`config.mk`:
```
export PLATFORM = ihp-sg13g2
export DESIGN_NAME = hazard_ctrl_mc
export DESIGN_NICKNAME = d
export VERILOG_FILES = /design/src/rtl/hazard_ctrl_mc.sv
export SDC_FILE = /design/constraint.sdc
export NUM_CORES = 1
export LEC_CHECK = 0
export ABC_CLOCK_PERIOD_IN_PS = 1700
export BUFFER_PORTS_ARGS = -buffer_cell sg13g2_buf_2
export CORE_ASPECT_RATIO = 1.25
export CORE_UTILIZATION = 40
export DETAILED_ROUTE_END_ITERATION = 10
export PLACE_DENSITY = 0.65
export SETUP_SLACK_MARGIN = 0.3
export SLEW_MARGIN = 20
export SYNTH_ARGS = -nofsm -noshare
export SYNTH_HDL_FRONTEND = slang
export SYNTH_SLANG_ARGS = --single-unit
```
`constraint.sdc`:
```
create_clock -name clk -period 1.7 [get_ports clk]
set_input_delay 0.17 -clock clk [delete_from_list [all_inputs] [get_ports clk]]
set_output_delay 0.17 -clock clk [all_outputs]
set_load 0.005 [all_outputs]
```
`src/rtl/hazard_ctrl_mc.sv`:
```
// Multi-cycle hazard controller for the 5-stage RV32I pipeline: stage enables/flushes,
// E-stage forwarding selects, load-use and memory-wait stalls, pending mispredict flushes.
`timescale 1ns/1ps
module hazard_ctrl_mc #(
  parameter int         RA_W     = 5,
  parameter int         LOAD_LAT = 1,
  parameter int         CNT_W    = 32,
  parameter logic [1:0] WB_LOAD  = 2'd1
) (
  input  logic             clk,
  input  logic             rst_n,
  input  logic [RA_W-1:0]  D_rs1,
  input  logic [RA_W-1:0]  D_rs2,
  input  logic             D_use_rs1,
  input  logic             D_use_rs2,
  input  logic [RA_W-1:0]  E_rs1,
  input  logic [RA_W-1:0]  E_rs2,
  input  logic [RA_W-1:0]  E_rd,
  input  logic [1:0]       E_wb,
  input  logic             branch_jump,
  input  logic             mispre,
  input  logic [RA_W-1:0]  M_rd,
  input  logic             M_wen_rf,
  input  logic [RA_W-1:0]  W_rd,
  input  logic             W_wen_rf,
  input  logic             M_mem_wait,
  output logic             F_en,
  output logic             D_en,
  output logic             E_en,
  output logic             M_en,
  output logic             D_flush,
  output logic             E_flush,
  output logic             W_flush,
  output logic [1:0]       E_FWA,
  output logic [1:0]       E_FWB,
  output logic [CNT_W-1:0] cnt_stall,
  output logic [CNT_W-1:0] cnt_flush
);

  typedef enum logic [1:0] {
    IDLE    = 2'd0,
    LDSTALL = 2'd1,
    FLPEND  = 2'd2
  } state_t;

  localparam logic [2:0]       LCNT_INIT = 3'(LOAD_LAT - 1);
  localparam logic [CNT_W-1:0] CNT_MAX   = {CNT_W{1'b1}};
  localparam logic [CNT_W-1:0] CNT_ONE   = {{(CNT_W-1){1'b0}}, 1'b1};
  localparam logic [RA_W-1:0]  REG_ZERO  = {RA_W{1'b0}};

  state_t     state_r;
  state_t     state_nxt_s;
  logic [2:0] lcnt_r;
  logic [2:0] lcnt_nxt_s;

  logic [CNT_W-1:0] cnt_stall_r;
  logic [CNT_W-1:0] cnt_flush_r;

  logic       mis_s;
  logic       lu_s;
  logic       flush_evt_s;
  logic       f_en_s, d_en_s, e_en_s, m_en_s;
  logic       d_flush_s, e_flush_s, w_flush_s;
  logic [1:0] fwa_s, fwb_s;

  // M has the newer value, so it wins over W; x0 never forwards.
  function automatic logic [1:0] fwd_sel(
    input logic [RA_W-1:0] rs,
    input logic [RA_W-1:0] mrd,
    input logic            mwen,
    input logic [RA_W-1:0] wrd,
    input logic            wwen
  );
    logic [1:0] sel;
    if (rs == REG_ZERO) begin
      sel = 2'd0;
    end else if (mwen && (mrd == rs)) begin
      sel = 2'd1;
    end else if (wwen && (wrd == rs)) begin
      sel = 2'd2;
    end else begin
      sel = 2'd0;
    end
    return sel;
  endfunction

  assign mis_s = mispre & branch_jump;
  assign lu_s  = (E_wb == WB_LOAD) && (E_rd != REG_ZERO) &&
                 ((D_use_rs1 && (D_rs1 == E_rd)) || (D_use_rs2 && (D_rs2 == E_rd)));

  // Forwarding selects, forced to the register file while in reset.
  always_comb begin
    fwa_s = 2'd0;
    fwb_s = 2'd0;
    if (rst_n) begin
      fwa_s = fwd_sel(E_rs1, M_rd, M_wen_rf, W_rd, W_wen_rf);
      fwb_s = fwd_sel(E_rs2, M_rd, M_wen_rf, W_rd, W_wen_rf);
    end else begin
      fwa_s = 2'd0;
      fwb_s = 2'd0;
    end
  end

  // Enable/flush decode and FSM next state; memory wait outranks everything.
  always_comb begin
    f_en_s      = 1'b1;
    d_en_s      = 1'b1;
    e_en_s      = 1'b1;
    m_en_s      = 1'b1;
    d_flush_s   = 1'b0;
    e_flush_s   = 1'b0;
    w_flush_s   = 1'b0;
    flush_evt_s = 1'b0;
    state_nxt_s = state_r;
    lcnt_nxt_s  = lcnt_r;
    if (!rst_n) begin
      state_nxt_s = IDLE;
      lcnt_nxt_s  = 3'd0;
    end else if (M_mem_wait) begin
      f_en_s    = 1'b0;
      d_en_s    = 1'b0;
      e_en_s    = 1'b0;
      m_en_s    = 1'b0;
      w_flush_s = 1'b1;
      if (mis_s && ((state_r == IDLE) || (state_r == LDSTALL))) begin
        state_nxt_s = FLPEND;
      end else begin
        state_nxt_s = state_r;
      end
    end else begin
      case (state_r)
        IDLE: begin
          if (mis_s) begin
            d_flush_s   = 1'b1;
            e_flush_s   = 1'b1;
            flush_evt_s = 1'b1;
          end else if (lu_s) begin
            f_en_s    = 1'b0;
            d_en_s    = 1'b0;
            e_flush_s = 1'b1;
            if (LOAD_LAT > 1) begin
              state_nxt_s = LDSTALL;
              lcnt_nxt_s  = LCNT_INIT;
            end else begin
              state_nxt_s = IDLE;
            end
          end else begin
            state_nxt_s = IDLE;
          end
        end
        LDSTALL: begin
          // E holds a bubble here, so no mispredict can be raised.
          f_en_s    = 1'b0;
          d_en_s    = 1'b0;
          e_flush_s = 1'b1;
          if (lcnt_r <= 3'd1) begin
            state_nxt_s = IDLE;
            lcnt_nxt_s  = 3'd0;
          end else begin
            lcnt_nxt_s  = lcnt_r - 3'd1;
          end
        end
        FLPEND: begin
          d_flush_s   = 1'b1;
          e_flush_s   = 1'b1;
          flush_evt_s = 1'b1;
          state_nxt_s = IDLE;
          lcnt_nxt_s  = 3'd0;
        end
        default: begin
          state_nxt_s = IDLE;
          lcnt_nxt_s  = 3'd0;
        end
      endcase
    end
  end

  // FSM state, bubble counter and saturating performance counters.
  always_ff @(posedge clk or negedge rst_n) begin
    if (!rst_n) begin
      state_r     <= IDLE;
      lcnt_r      <= 3'd0;
      cnt_stall_r <= {CNT_W{1'b0}};
      cnt_flush_r <= {CNT_W{1'b0}};
    end else begin
      state_r <= state_nxt_s;
      lcnt_r  <= lcnt_nxt_s;
      if (!f_en_s && (cnt_stall_r != CNT_MAX)) begin
        cnt_stall_r <= cnt_stall_r + CNT_ONE;
      end else begin
        cnt_stall_r <= cnt_stall_r;
      end
      if (flush_evt_s && (cnt_flush_r != CNT_MAX)) begin
        cnt_flush_r <= cnt_flush_r + CNT_ONE;
      end else begin
        cnt_flush_r <= cnt_flush_r;
      end
    end
  end

  assign F_en      = f_en_s;
  assign D_en      = d_en_s;
  assign E_en      = e_en_s;
  assign M_en      = m_en_s;
  assign D_flush   = d_flush_s;
  assign E_flush   = e_flush_s;
  assign W_flush   = w_flush_s;
  assign E_FWA     = fwa_s;
  assign E_FWB     = fwb_s;
  assign cnt_stall = cnt_stall_r;
  assign cnt_flush = cnt_flush_r;

endmodule
```
-- After elaboration in Yosys (flattened, before gate mapping)
Index checks and enable logic that the tools add are counted.
- add/sub/neg operators: 3
- mux-type cells: 36
- equality and inequality tests: 16
- bitwise logic cells: 1
- reduce and logical (&&, ||, !) cells: 21
- $lt $le $gt $ge: 1
- operators by type and width (kind ; count):
    $add 32x1->32 const B ; 2
    $ne 32x32->1 const B ; 2
    $eq 5x5->1 ; 6
    $mux 2 ; 13
    $mux 1 ; 15
    $logic_and 1x1->1 ; 11
    $logic_not 5->1 ; 2
    $mux 3 ; 3
    $pmux 1 s2 ; 3
    $pmux 3 s2 ; 1
    $reduce_bool 5->1 ; 1
    $eq 2x1->1 const B ; 2
    $ne 2x2->1 const B ; 2
    $ne 4x3->1 const B ; 1
    $ne 4x4->1 const B ; 1
    $pmux 2 s2 ; 1
    $le 3x1->1 const B ; 1
    $ne 3x2->1 const B ; 1
    $reduce_and 3->1 ; 1
    $sub 3x1->3 const B ; 1
    $eq 2x2->1 const B ; 1
    $logic_not 2->1 ; 1
    $logic_or 1x1->1 ; 2
    $reduce_and 2->1 ; 1
    3 further kinds ; 3
- register bits after elaboration: 69
- input port bits: 46

-- Depth between registers and ports, before layout
Gate-level depths: netlist of run 1.
- depth after elaboration: 11
- depth in mapped cells: 8

-- Worst setup path before layout of run 1
Ideal clock, no wire load.
- path type: flip-flop to flip-flop
- from: reg cnt_stall_r[10], in the netlist cnt_stall[10]
- to: reg cnt_stall_r[26], in the netlist cnt_stall[26]
- cell stages (with the launch flop): 7
- path buffers: 0
- data arrival time: 1245 ps
- clock period less this slack: 1363 ps
- path slack: 337 ps
- cells stage by stage: dfrbpq_1 > nand4_1 > nor4_2 > nand4_1 > o21ai_1 > nand4_1 > mux2_1
- cells in the longest elaborated chain, start to end: 2
- ends and longest elaborated chain (item ; line ; RTL):
    start: declaration ; 56 ; logic [CNT_W-1:0] cnt_stall_r;
    start signal: assignment ; 183 ; cnt_stall_r <= {CNT_W{1'b0}};
    start signal: assignment ; 189 ; cnt_stall_r <= cnt_stall_r + CNT_ONE;
    start signal: assignment ; 191 ; cnt_stall_r <= cnt_stall_r;
    parallel branches: the longest is 2 deep, another holds $add 32x1->32 ; n/a ;
Several ways; the timed one is not identified.
A chain may end at the register's enable or synchronous reset.

-- Worst setup path in the final report of run 1
- from: reg cnt_flush_r[18], in the netlist cnt_flush[18]
- to: reg cnt_flush_r[1], in the netlist cnt_flush[1]
- cells in the longest elaborated chain, start to end: 2
- ends and longest elaborated chain (item ; line ; RTL):
    start: declaration ; 57 ; logic [CNT_W-1:0] cnt_flush_r;
    start signal: assignment ; 184 ; cnt_flush_r <= {CNT_W{1'b0}};
    start signal: assignment ; 194 ; cnt_flush_r <= cnt_flush_r + CNT_ONE;
    start signal: assignment ; 196 ; cnt_flush_r <= cnt_flush_r;
    $ne 32x32->1 ; 193 ; if (flush_evt_s && (cnt_flush_r != CNT_MAX)) begin
    $logic_and 1x1->1 ; 193 ;
Every way passes these cells.

==> run_results.csv, run 1 <==
group,metric,value,unit
routing,viasPerCell,5.58,
routing,drt-wirelength-per-cell,24.7,um
clocking,root_buffer,"buf_4",
global_routing,track_usage,7.26,%
clocking,hold_buffers,0,
routing,drtIter0Drc,180,
timing,max_freq,0.728,GHz
timing,min_period,1370,ps
timing,post-route-period-util,80.8,%
min_path,hold_class,"primary input to asynchronous set/reset pin",
finish,area_growth,36.6,%
global_routing,grt_pass1_vias,3103,
critical_path,critical_path_class,"flip-flop to flip-flop",
run_status,failed_checks,"max-fanout violations",
clocking,cts_tree,"done",
routing,dr.pass1.iters,4,
pwr,total_power,3.76,mW
pwr,power.leakage,463,nW
clocking,clock_latency,330,ps
timing,slew-limit-headroom,89.7,%
finish,design_area,0.00858,mm^2
routing,drc_errors,0,
floorplanning,coreArea,0.0152,mm^2
synthesis,avgSynthCellArea,18.3,um^2
clocking,clk_pin_slew_worst_paths,30,ps
synthesis,ys_warn_count,1,
pwr,p_per_area,438,mW/mm^2
timing,fin_skew,7.18,ps
timing,worst_pin_slew,258,ps
placement,port_buffers,120,
placement,gp_congestion,0.540,
critical_path,required,1910,ps
floorplanning,nWellTaps,0,
timing,hold_viol,0,
floorplanning,die_w,147,um
run_status,status,"finished with violations",
global_routing,grt_first_pass_wirelength,21100,um
critical_path,crit_fanout,5,
synthesis,ys.flop_type,"dfrbpq_1",
placement,dpl.hpwl,10900,um
global_routing,grt_max_degree,17,
floorplanning,start_util,41.5,%
floorplanning,rows,36,
finish,antenna_cells,0,
finish,drive_gt1_share,35.3,%
timing,finalSetupTns,0,ps
floorplanning,num_io_pins,121,
critical_path,worst_ep_arrival_time,1580,ps
timing,drv_fanout,1,
synthesis,synth_fp_nets,389,
clocking,clock_path_buffers,2,
clocking,cts_buffers,17,
flow_run,cap_violations,0,
floorplanning,die_h,175,um
finish,instances_no_fill,573,
critical_path,endpoint_kind,"flip-flop",
global_routing,gr-total-overflow,0,
clocking,cts_sinks,65,
finish,multi_input_area,0.00306,mm^2
timing,setup_viol_count_final,0,
critical_path,worstSetupStartpointType,"flip-flop",
timing,setup_ws,327,ps
floorplanning,die-area,0.0258,mm^2
synthesis,yosys_register_bits,65,
routing,drtAntennaViolNets,0,
placement,post_dp_cell_area,0.00750,mm^2
finish,fill_cells,834,
timing,drv_slew,0,
synthesis,syn-cell-area,0.00628,mm^2
placement,dp_cells,482,
clocking,htree_levels,4,
timing,fin_hold_ws,72.6,ps
global_routing,grt_antenna_before_repair,0,
routing,wirelength,14100,um
routing,vias,3199,
finish,utilization,56.6,%
synthesis,synthCells,343,
placement,place_ws,88.2,ps
synthesis,ys_types,31,
synthesis,synth-seq-area-share,50.7,%
pwr,irDropWorstVdd,0.00781,V
finish,seq_area,0.00324,mm^2
finish,nets,606,
timing,grt_setup_unrepaired,"true",
worst paths after layout:
| kind | start | to | slack [ps] | cells past startpoint |
|---|---|---|---|---|
| hold reg to reg | cnt_flush[18] | cnt_flush[18] | 290 | 1 |
| hold / removal | rst_n | cnt_flush[5] | 70 | 1 |
| setup reg to reg | cnt_flush[18] | cnt_flush[1] | 330 | 8 |
| setup / recovery | cnt_flush[18] | cnt_flush[1] | 330 | 8 |
| min in group clk | mispre | state_r[1] | 140 | 4 |
| max in group asynchronous | rst_n | cnt_flush[18] | 910 | 4 |
placed cells by master (no fill, tap or decap), drive strengths merged, types with 5 or more instances in the layout:
master	instances
and3	7
and4	9
nand2	25
nand2b	5
mux2	5
inv	21
xnor2	60
a21oi	12
nand4	27
dfrbpq	65
o21ai	6
buf	223
xor2	20
and2	20
nor4	9
nand3	27
nor2	20
cell usage after synthesis (6+ instances only):
cell type	n	share of area, %
inv_1	6	0.52
and2_1	20	2.9
nor2_1	19	2.2
xnor2_1	60	14
and4_1	8	1.8
nand2_1	25	2.9
nor4_1	7	1.2
a21oi_1	11	1.6
nand3_1	27	3.9
dfrbpq_1	65	51
nand4_1	27	4.7
xor2_1	20	4.6
o21ai_1	6	0.87
routing by layer:
| layer | up-vias | track usage [%] | wire length, um |
|---|---|---|---|
| Metal4 | 0 | 0 | 247 |
| Metal2 | 1438 | 19.4 | 8280 |
| Metal1 | 1707 | - | - |
| Metal5 | - | 0 | 0 |
| Metal3 | 54 | 10.6 | 5620 |
what timing repair did:
item | in CTS | in global routing
endpoints found under the setup margin | 45 | 62
pin swaps | 9 | 34
setup buffers | 12 | 47
gates resized for setup | 9 | 47
final cells by class:
cell class	instances	area share, %
Sequential cell	65	37.8
Clock buffer	17	4.57
Timing Repair Buffer	206	20.7
Clock inverter	15	0.951
Inverter	6	0.381
Multi-Input combinational cell	264	35.6
where the power goes:
part	internal, mW	switching (mW)
logic	0.162	0.148
registers	2.20	0.0661
clock network	0.734	0.444
total	3.10	0.659
critical path, stage by stage, from the launching register on:
cell,delay [ps]
dfrbpq_2,200
nand4_1,160
buf_1,110
or4_1,190
nor3_2,180
nand3_1,150
buf_2,130
nand3_1,60
xnor2_1,80
logic make-up (layout without fill, tap and decap cells):
group,after synthesis,in the layout,synth area share [%]
simple gates,158,158,24.6
mux,5,5,1.44
flops,65,65,50.7
xor+xnor,80,80,18.5
buf+inv,14,244,1.53
compound gates,21,21,3.29
registers in the layout (all words and copies together) (netlist names):
name       flops
cnt_flush     32
cnt_stall     32
state_r        1
(Power assumes the default switching activity.)
==> run 2: changes to the inputs <==
--- a/config.mk
+++ b/config.mk
@@ -5,12 +5,12 @@
 export SDC_FILE = /design/constraint.sdc
 export NUM_CORES = 1
 export LEC_CHECK = 0
-export ABC_CLOCK_PERIOD_IN_PS = 1700
+export ABC_CLOCK_PERIOD_IN_PS = 1200
 export BUFFER_PORTS_ARGS = -buffer_cell sg13g2_buf_2
 export CORE_ASPECT_RATIO = 1.25
 export CORE_UTILIZATION = 40
 export DETAILED_ROUTE_END_ITERATION = 10
-export PLACE_DENSITY = 0.65
+export PLACE_DENSITY = 0.68
 export SETUP_SLACK_MARGIN = 0.3
 export SLEW_MARGIN = 20
 export SYNTH_ARGS = -nofsm -noshare
==> constraint.sdc (replaced) <==
create_clock -name clk -period 1.2 [get_ports clk]
set_input_delay 0.12 -clock clk [delete_from_list [all_inputs] [get_ports clk]]
set_output_delay 0.12 -clock clk [all_outputs]
set_load 0.005 [all_outputs]
==> run 2 against run 1 <==
  * The flow finishes with violations (max-fanout violations, negative setup slack)
  * Global-route usage is 1.1 points higher
  * Combinational power is 120% higher
  * Die area stayed put
  * Power is 48% higher
  * Clock skew hardly changed
  * Clock-buffer cell count stayed put
  * Cell area is 14% higher
  * Sequential share of layout area is 4.9 points lower
  * Largest power group unchanged
==> run_results.csv, run 2 (same netlist as run 1, synthesis figures left out) <==
group,metric,value,unit
routing,drc_errors,0,
timing,setup_ws,-139,ps
critical_path,regToRegSetupSlack,-140,ps
pwr,p_clk_share,30.8,%
placement,gp_congestion,0.569,
routing,drt-wirelength-per-cell,24.5,um
critical_path,crit_fanout,6,
pwr,p_per_area,567,mW/mm^2
clocking,clock_path_buffers,2,
run_status,status,"finished with violations",
placement,port_buffers,120,
clocking,cts_sinks,65,
critical_path,reg2reg_to,"cnt_stall[22]",
critical_path,r2r_start,"cnt_stall[4]",
clocking,htree_levels,4,
critical_path,reg2regPathDepth,10,
global_routing,gr-total-overflow,0,
timing,drv_slew,0,
clocking,cts_tree,"done",
floorplanning,coreArea,0.0152,mm^2
critical_path,worstSetupStartpointType,"flip-flop",
routing,route.metal3.wl,6720,um
floorplanning,num_io_pins,121,
floorplanning,die_h,175,um
timing,setup_viol_count_final,64,
clocking,cts_buffers,17,
timing,min_period,1340,ps
clocking,hold_buffers,0,
global_routing,grt_antenna_before_repair,0,
clocking,root_buffer,"buf_4",
floorplanning,start_util,41.5,%
placement,dpl.hpwl,12300,um
critical_path,endpoint_kind,"flip-flop",
critical_path,critical_path_class,"flip-flop to flip-flop",
finish,nets,684,
timing,drv_fanout,1,
clocking,clk_pin_slew_worst_paths,30,ps
run_status,failed_checks,"max-fanout violations, negative setup slack",
timing,slew-limit-headroom,91.0,%
routing,drtAntennaViolNets,0,
floorplanning,die_w,147,um
routing,routedLengthmetal2,8840,um
min_path,hold_class,"primary input to asynchronous set/reset pin",
floorplanning,rows,36,
pwr,total_power,5.54,mW
global_routing,grt_pass1_vias,3646,
floorplanning,nWellTaps,0,
routing,dr_wl_metal4,369,um
pwr,irDropWorstVdd,0.0110,V
timing,max_freq,0.747,GHz
clocking,clock_latency,340,ps
finish,final_cell_mix,"buf_2, buf_1, xnor2_1, dfrbpq_1, buf_8",
critical_path,required,1410,ps
global_routing,track_usage,8.39,%
timing,post-route-period-util,112,%
routing,dr.pass1.iters,4,
timing,grt_setup_unrepaired,"true",
flow_run,cap_violations,0,
pwr,seq_power_share,56.7,%
finish,utilization,64.5,%
pwr,power.leakage,414,nW
global_routing,grt_first_pass_wirelength,24300,um
floorplanning,die-area,0.0258,mm^2
pwr,p_int,4.53,mW
routing,wirelength,15900,um
routing,viasPerCell,5.38,
finish,antenna_cells,0,
finish,final_common_cell,"buf_2",
global_routing,grt_max_degree,17,
finish,area_growth,55.5,%
timing,hold_viol,0,
critical_path,worst_ep_arrival_time,1550,ps
routing,vias,3503,
timing,finalSetupTns,-4690,ps
timing,fin_skew,6.99,ps
routing,drtIter0Drc,188,
pwr,comb_power_share,12.6,%
finish,drive_gt1_share,40.7,%
pwr,sw_frac_of_total,18.3,%
timing,worst_pin_slew,225,ps
pwr,p_sw,1.02,mW
-- run 2: cell count changes in the layout (fill, tap and decap cells not counted), sizes merged --
cell,previous run,this run
buf,223,301
-- run 2: area by class of cell --
class | count | area, um^2
Inverter | 6 | 34.5
Sequential cell | 65 | 3220
Clock buffer | 17 | 392
Clock inverter | 15 | 81.6
Multi-Input combinational cell | 264 | 3180
Timing Repair Buffer | 284 | 2870
Fill cell | 767 | 5380
-- run 2: metrics by stage --
step	cell area [um^2]	hold slack [ps]	setup WS [ps]	cells
3_5_place_dp	8380	307	-299	585
2_1_floorplan	6390	217	-91.7	343
4_1_cts	9270	114	-130	635
6_report	9770	99.6	-139	651
3_3_place_gp	8380	294	-201	585
5_1_grt	9770	91.6	-237	651
-- run 2: timing repair --
item	4_1_cts	5_1_grt
setup endpoints to repair	75	113
gates resized for setup	50	61
pin swaps	44	42
setup buffers	18	16
-- run 2: critical path, cell delays in order (launching register included) --
cell	delay, ps
dfrbpq_1	190
nand4_1	170
buf_1	120
nor4_2	120
and2_1	120
a221oi_1	70
buf_4	130
buf_8	90
buf_1	70
nand2_2	40
xnor2_1	80
-- run 2: worst max path at each step --
stage	startpoint	to	slack [ps]
after floorplan	cnt_stall[12]	cnt_stall[30]	-90
after global placement	E_rd[2]	cnt_stall[13]	-200
after detailed placement	E_rd[2]	cnt_stall[4]	-300
after CTS	cnt_flush[19]	cnt_flush[1]	-130
after global routing	cnt_flush[17]	cnt_flush[1]	-240
final	cnt_stall[4]	cnt_stall[22]	-140
-- run 2: power groups by stage --
stage                     registers [mW]  clock network (mW)  logic (mW)
after detailed placement            3.17                   0       0.560
after CTS                           3.14                1.73       0.627
after global routing                3.15                1.84       0.758
after floorplan                     3.22                   0       0.159
final                               3.14                1.70       0.696
after global placement              3.17                   0       0.547
-- run 2: per-layer routing --
metal	part of all wire (%)	global-route usage, %	vias to the layer above
Metal2	55	21.1	1573
Metal5	0	0	-
Metal4	2.3	0.708	0
Metal3	42	12.8	68
Metal1	-	-	1862
==> run 3: changes to the inputs <==
--- a/config.mk
+++ b/config.mk
@@ -9,6 +9,7 @@
 export BUFFER_PORTS_ARGS = -buffer_cell sg13g2_buf_2
 export CORE_ASPECT_RATIO = 1.25
 export CORE_UTILIZATION = 40
+export CTS_BUF_LIST = sg13g2_buf_8 sg13g2_buf_16
 export DETAILED_ROUTE_END_ITERATION = 10
 export PLACE_DENSITY = 0.68
 export SETUP_SLACK_MARGIN = 0.3
==> run 3 against run 2 <==
  * The run still ends with max-fanout violations, negative setup slack unresolved
  * Worst hold slack better by 39 ps
  * Clock-buffer cell count unchanged
  * Fmax fell by 2.3%
  * Cell area grew 2.1%
  * Combinational power fell by 3.9%
  * Sequential power about the same
  * Critical path depth is the same
  * Clock skew is 4.3 ps higher
  * Non-clock buffer count decreased by 6
  * Critical path type unchanged
  * Critical endpoint is now cnt_flush[1]
  * Highest routed layer unchanged
==> run_results.csv, run 3 (same netlist as run 1, synthesis figures left out) <==
group,metric,value,unit
critical_path,regToRegSetupSlack,-170,ps
run_status,status,"finished with violations",
global_routing,grt_pass1_vias,3617,
finish,drive_gt1_share,36.6,%
critical_path,required,1360,ps
timing,max_freq,0.730,GHz
run_status,failed_checks,"max-fanout violations, negative setup slack",
critical_path,cp_common_cell,"nand3_1",
timing,setup_ws,-171,ps
pwr,p_per_area,668,mW/mm^2
routing,drt-wirelength-per-cell,24.7,um
timing,min_period,1370,ps
floorplanning,coreArea,0.0152,mm^2
floorplanning,die_w,147,um
critical_path,crit_path_start,"cnt_flush[19]",
routing,drtAntennaViolNets,0,
clocking,root_buffer,"buf_8",
timing,slew-limit-headroom,90.9,%
timing,worst_pin_slew,228,ps
critical_path,worstSetupStartpointType,"flip-flop",
placement,dpl.hpwl,12300,um
clocking,htree_levels,4,
min_path,hold_class,"primary input to asynchronous set/reset pin",
clocking,cts_buffers,17,
clocking,cts_sinks,65,
clocking,cts_tree,"done",
finish,utilization,65.8,%
routing,viasPerCell,5.40,
critical_path,crit_chain,"nand4_1 > buf_1 > buf_2 > or4_1 > nor3_2 > buf_8 > nand3_1 > buf_4 > nand3_1 > xnor2_1",
pwr,irDropWorstVdd,0.0222,V
finish,antenna_cells,0,
placement,port_buffers,120,
critical_path,endpoint_kind,"flip-flop",
timing,setup_viol_count_final,65,
routing,wirelength,15900,um
critical_path,worst_ep_arrival_time,1530,ps
critical_path,critPathMaxStageDelay,200,ps
critical_path,reg2regPathDepth,10,
routing,dr.pass1.iters,6,
routing,drc_errors,0,
floorplanning,start_util,41.5,%
floorplanning,nWellTaps,0,
critical_path,crit_fanout,5,
finish,final_cell_mix,"buf_2, buf_1, xnor2_1, dfrbpq_1",
timing,drv_fanout,1,
critical_path,r2r_start,"cnt_flush[19]",
timing,post-route-period-util,114,%
global_routing,track_usage,8.32,%
clocking,clk_pin_slew_worst_paths,30,ps
routing,drtIter0Drc,167,
critical_path,cp_slowest_cell,"or4_1",
global_routing,grt_max_degree,17,
clocking,hold_buffers,0,
placement,gp_congestion,0.569,
timing,grt_setup_unrepaired,"true",
floorplanning,die_h,175,um
timing,fin_skew,11.3,ps
critical_path,endpoint,"cnt_flush[1]",
finish,final_common_cell,"buf_2",
pwr,power.leakage,408,nW
critical_path,reg2reg_to,"cnt_flush[1]",
flow_run,cap_violations,0,
floorplanning,rows,36,
critical_path,critical_path_class,"flip-flop to flip-flop",
finish,area_growth,58.8,%
clocking,clock_path_buffers,2,
timing,drv_slew,0,
finish,nets,678,
timing,hold_viol,0,
placement,place_ws,-299,ps
routing,vias,3482,
global_routing,grt_antenna_before_repair,0,
global_routing,gr-total-overflow,0,
global_routing,grt_first_pass_wirelength,24000,um
clocking,clock_latency,300,ps
floorplanning,num_io_pins,121,
floorplanning,die-area,0.0258,mm^2
run 3: critical path, delay by kind of cell, from the launching register on:
kind                   cells  cell delay (ps)
XOR/XNOR                   1               90
flip-flops                 1              180
buffers and inverters      4              400
AND/OR/NAND/NOR            5              580
run 3: final cells by class:
class,instances,area [um^2]
Fill cell,745,5180
Sequential cell,65,3220
Multi-Input combinational cell,264,3160
Timing Repair Buffer,278,2730
Clock buffer,17,749
Clock inverter,15,81.6
Inverter,6,34.5
run 3: worst min path at each step:
stage,startpoint,endpoint,depth (start not counted)
after CTS,rst_n,cnt_stall[29],2
after floorplan,rst_n,cnt_flush[0],0
after global placement,cnt_stall[31],cnt_stall[31],2
after global routing,rst_n,cnt_stall[28],2
final,rst_n,cnt_stall[28],2
after detailed placement,cnt_flush[31],cnt_flush[31],1
run 3: per-stage QoR:
stage               std cells  setup TNS [ps]  hold WS (ps)  area (um^2)  power [mW]
finish                    645           -5490           139         9980        6.66
detailed placement        585          -10870           307         8380        3.73
global route              645          -12090           140         9980        6.88
global placement          585           -7080           294         8380        3.72
CTS                       633           -4320           158         9530        6.64
floorplan                 343            -831           217         6390        3.38
run 3: timing repair:
item	CTS	global route
setup endpoints to repair	79	79
gates resized for setup	37	40
pin swaps	49	35
setup buffers	16	12
run 3: power breakdown:
group          total, mW  switching [mW]  internal [mW]
sequential          3.15          0.0348           3.11
combinational      0.669           0.315          0.354
clock               2.85           0.817           2.03
run 3: per-layer routing:
| layer | GRT usage [%] | vias up | wire length, um |
|---|---|---|---|
| Metal1 | - | 1850 | - |
| Metal2 | 21.0 | 1560 | 8710 |
| Metal3 | 12.8 | 72 | 6760 |
| Metal4 | 0.425 | 0 | 444 |
| Metal5 | 0 | - | 0 |
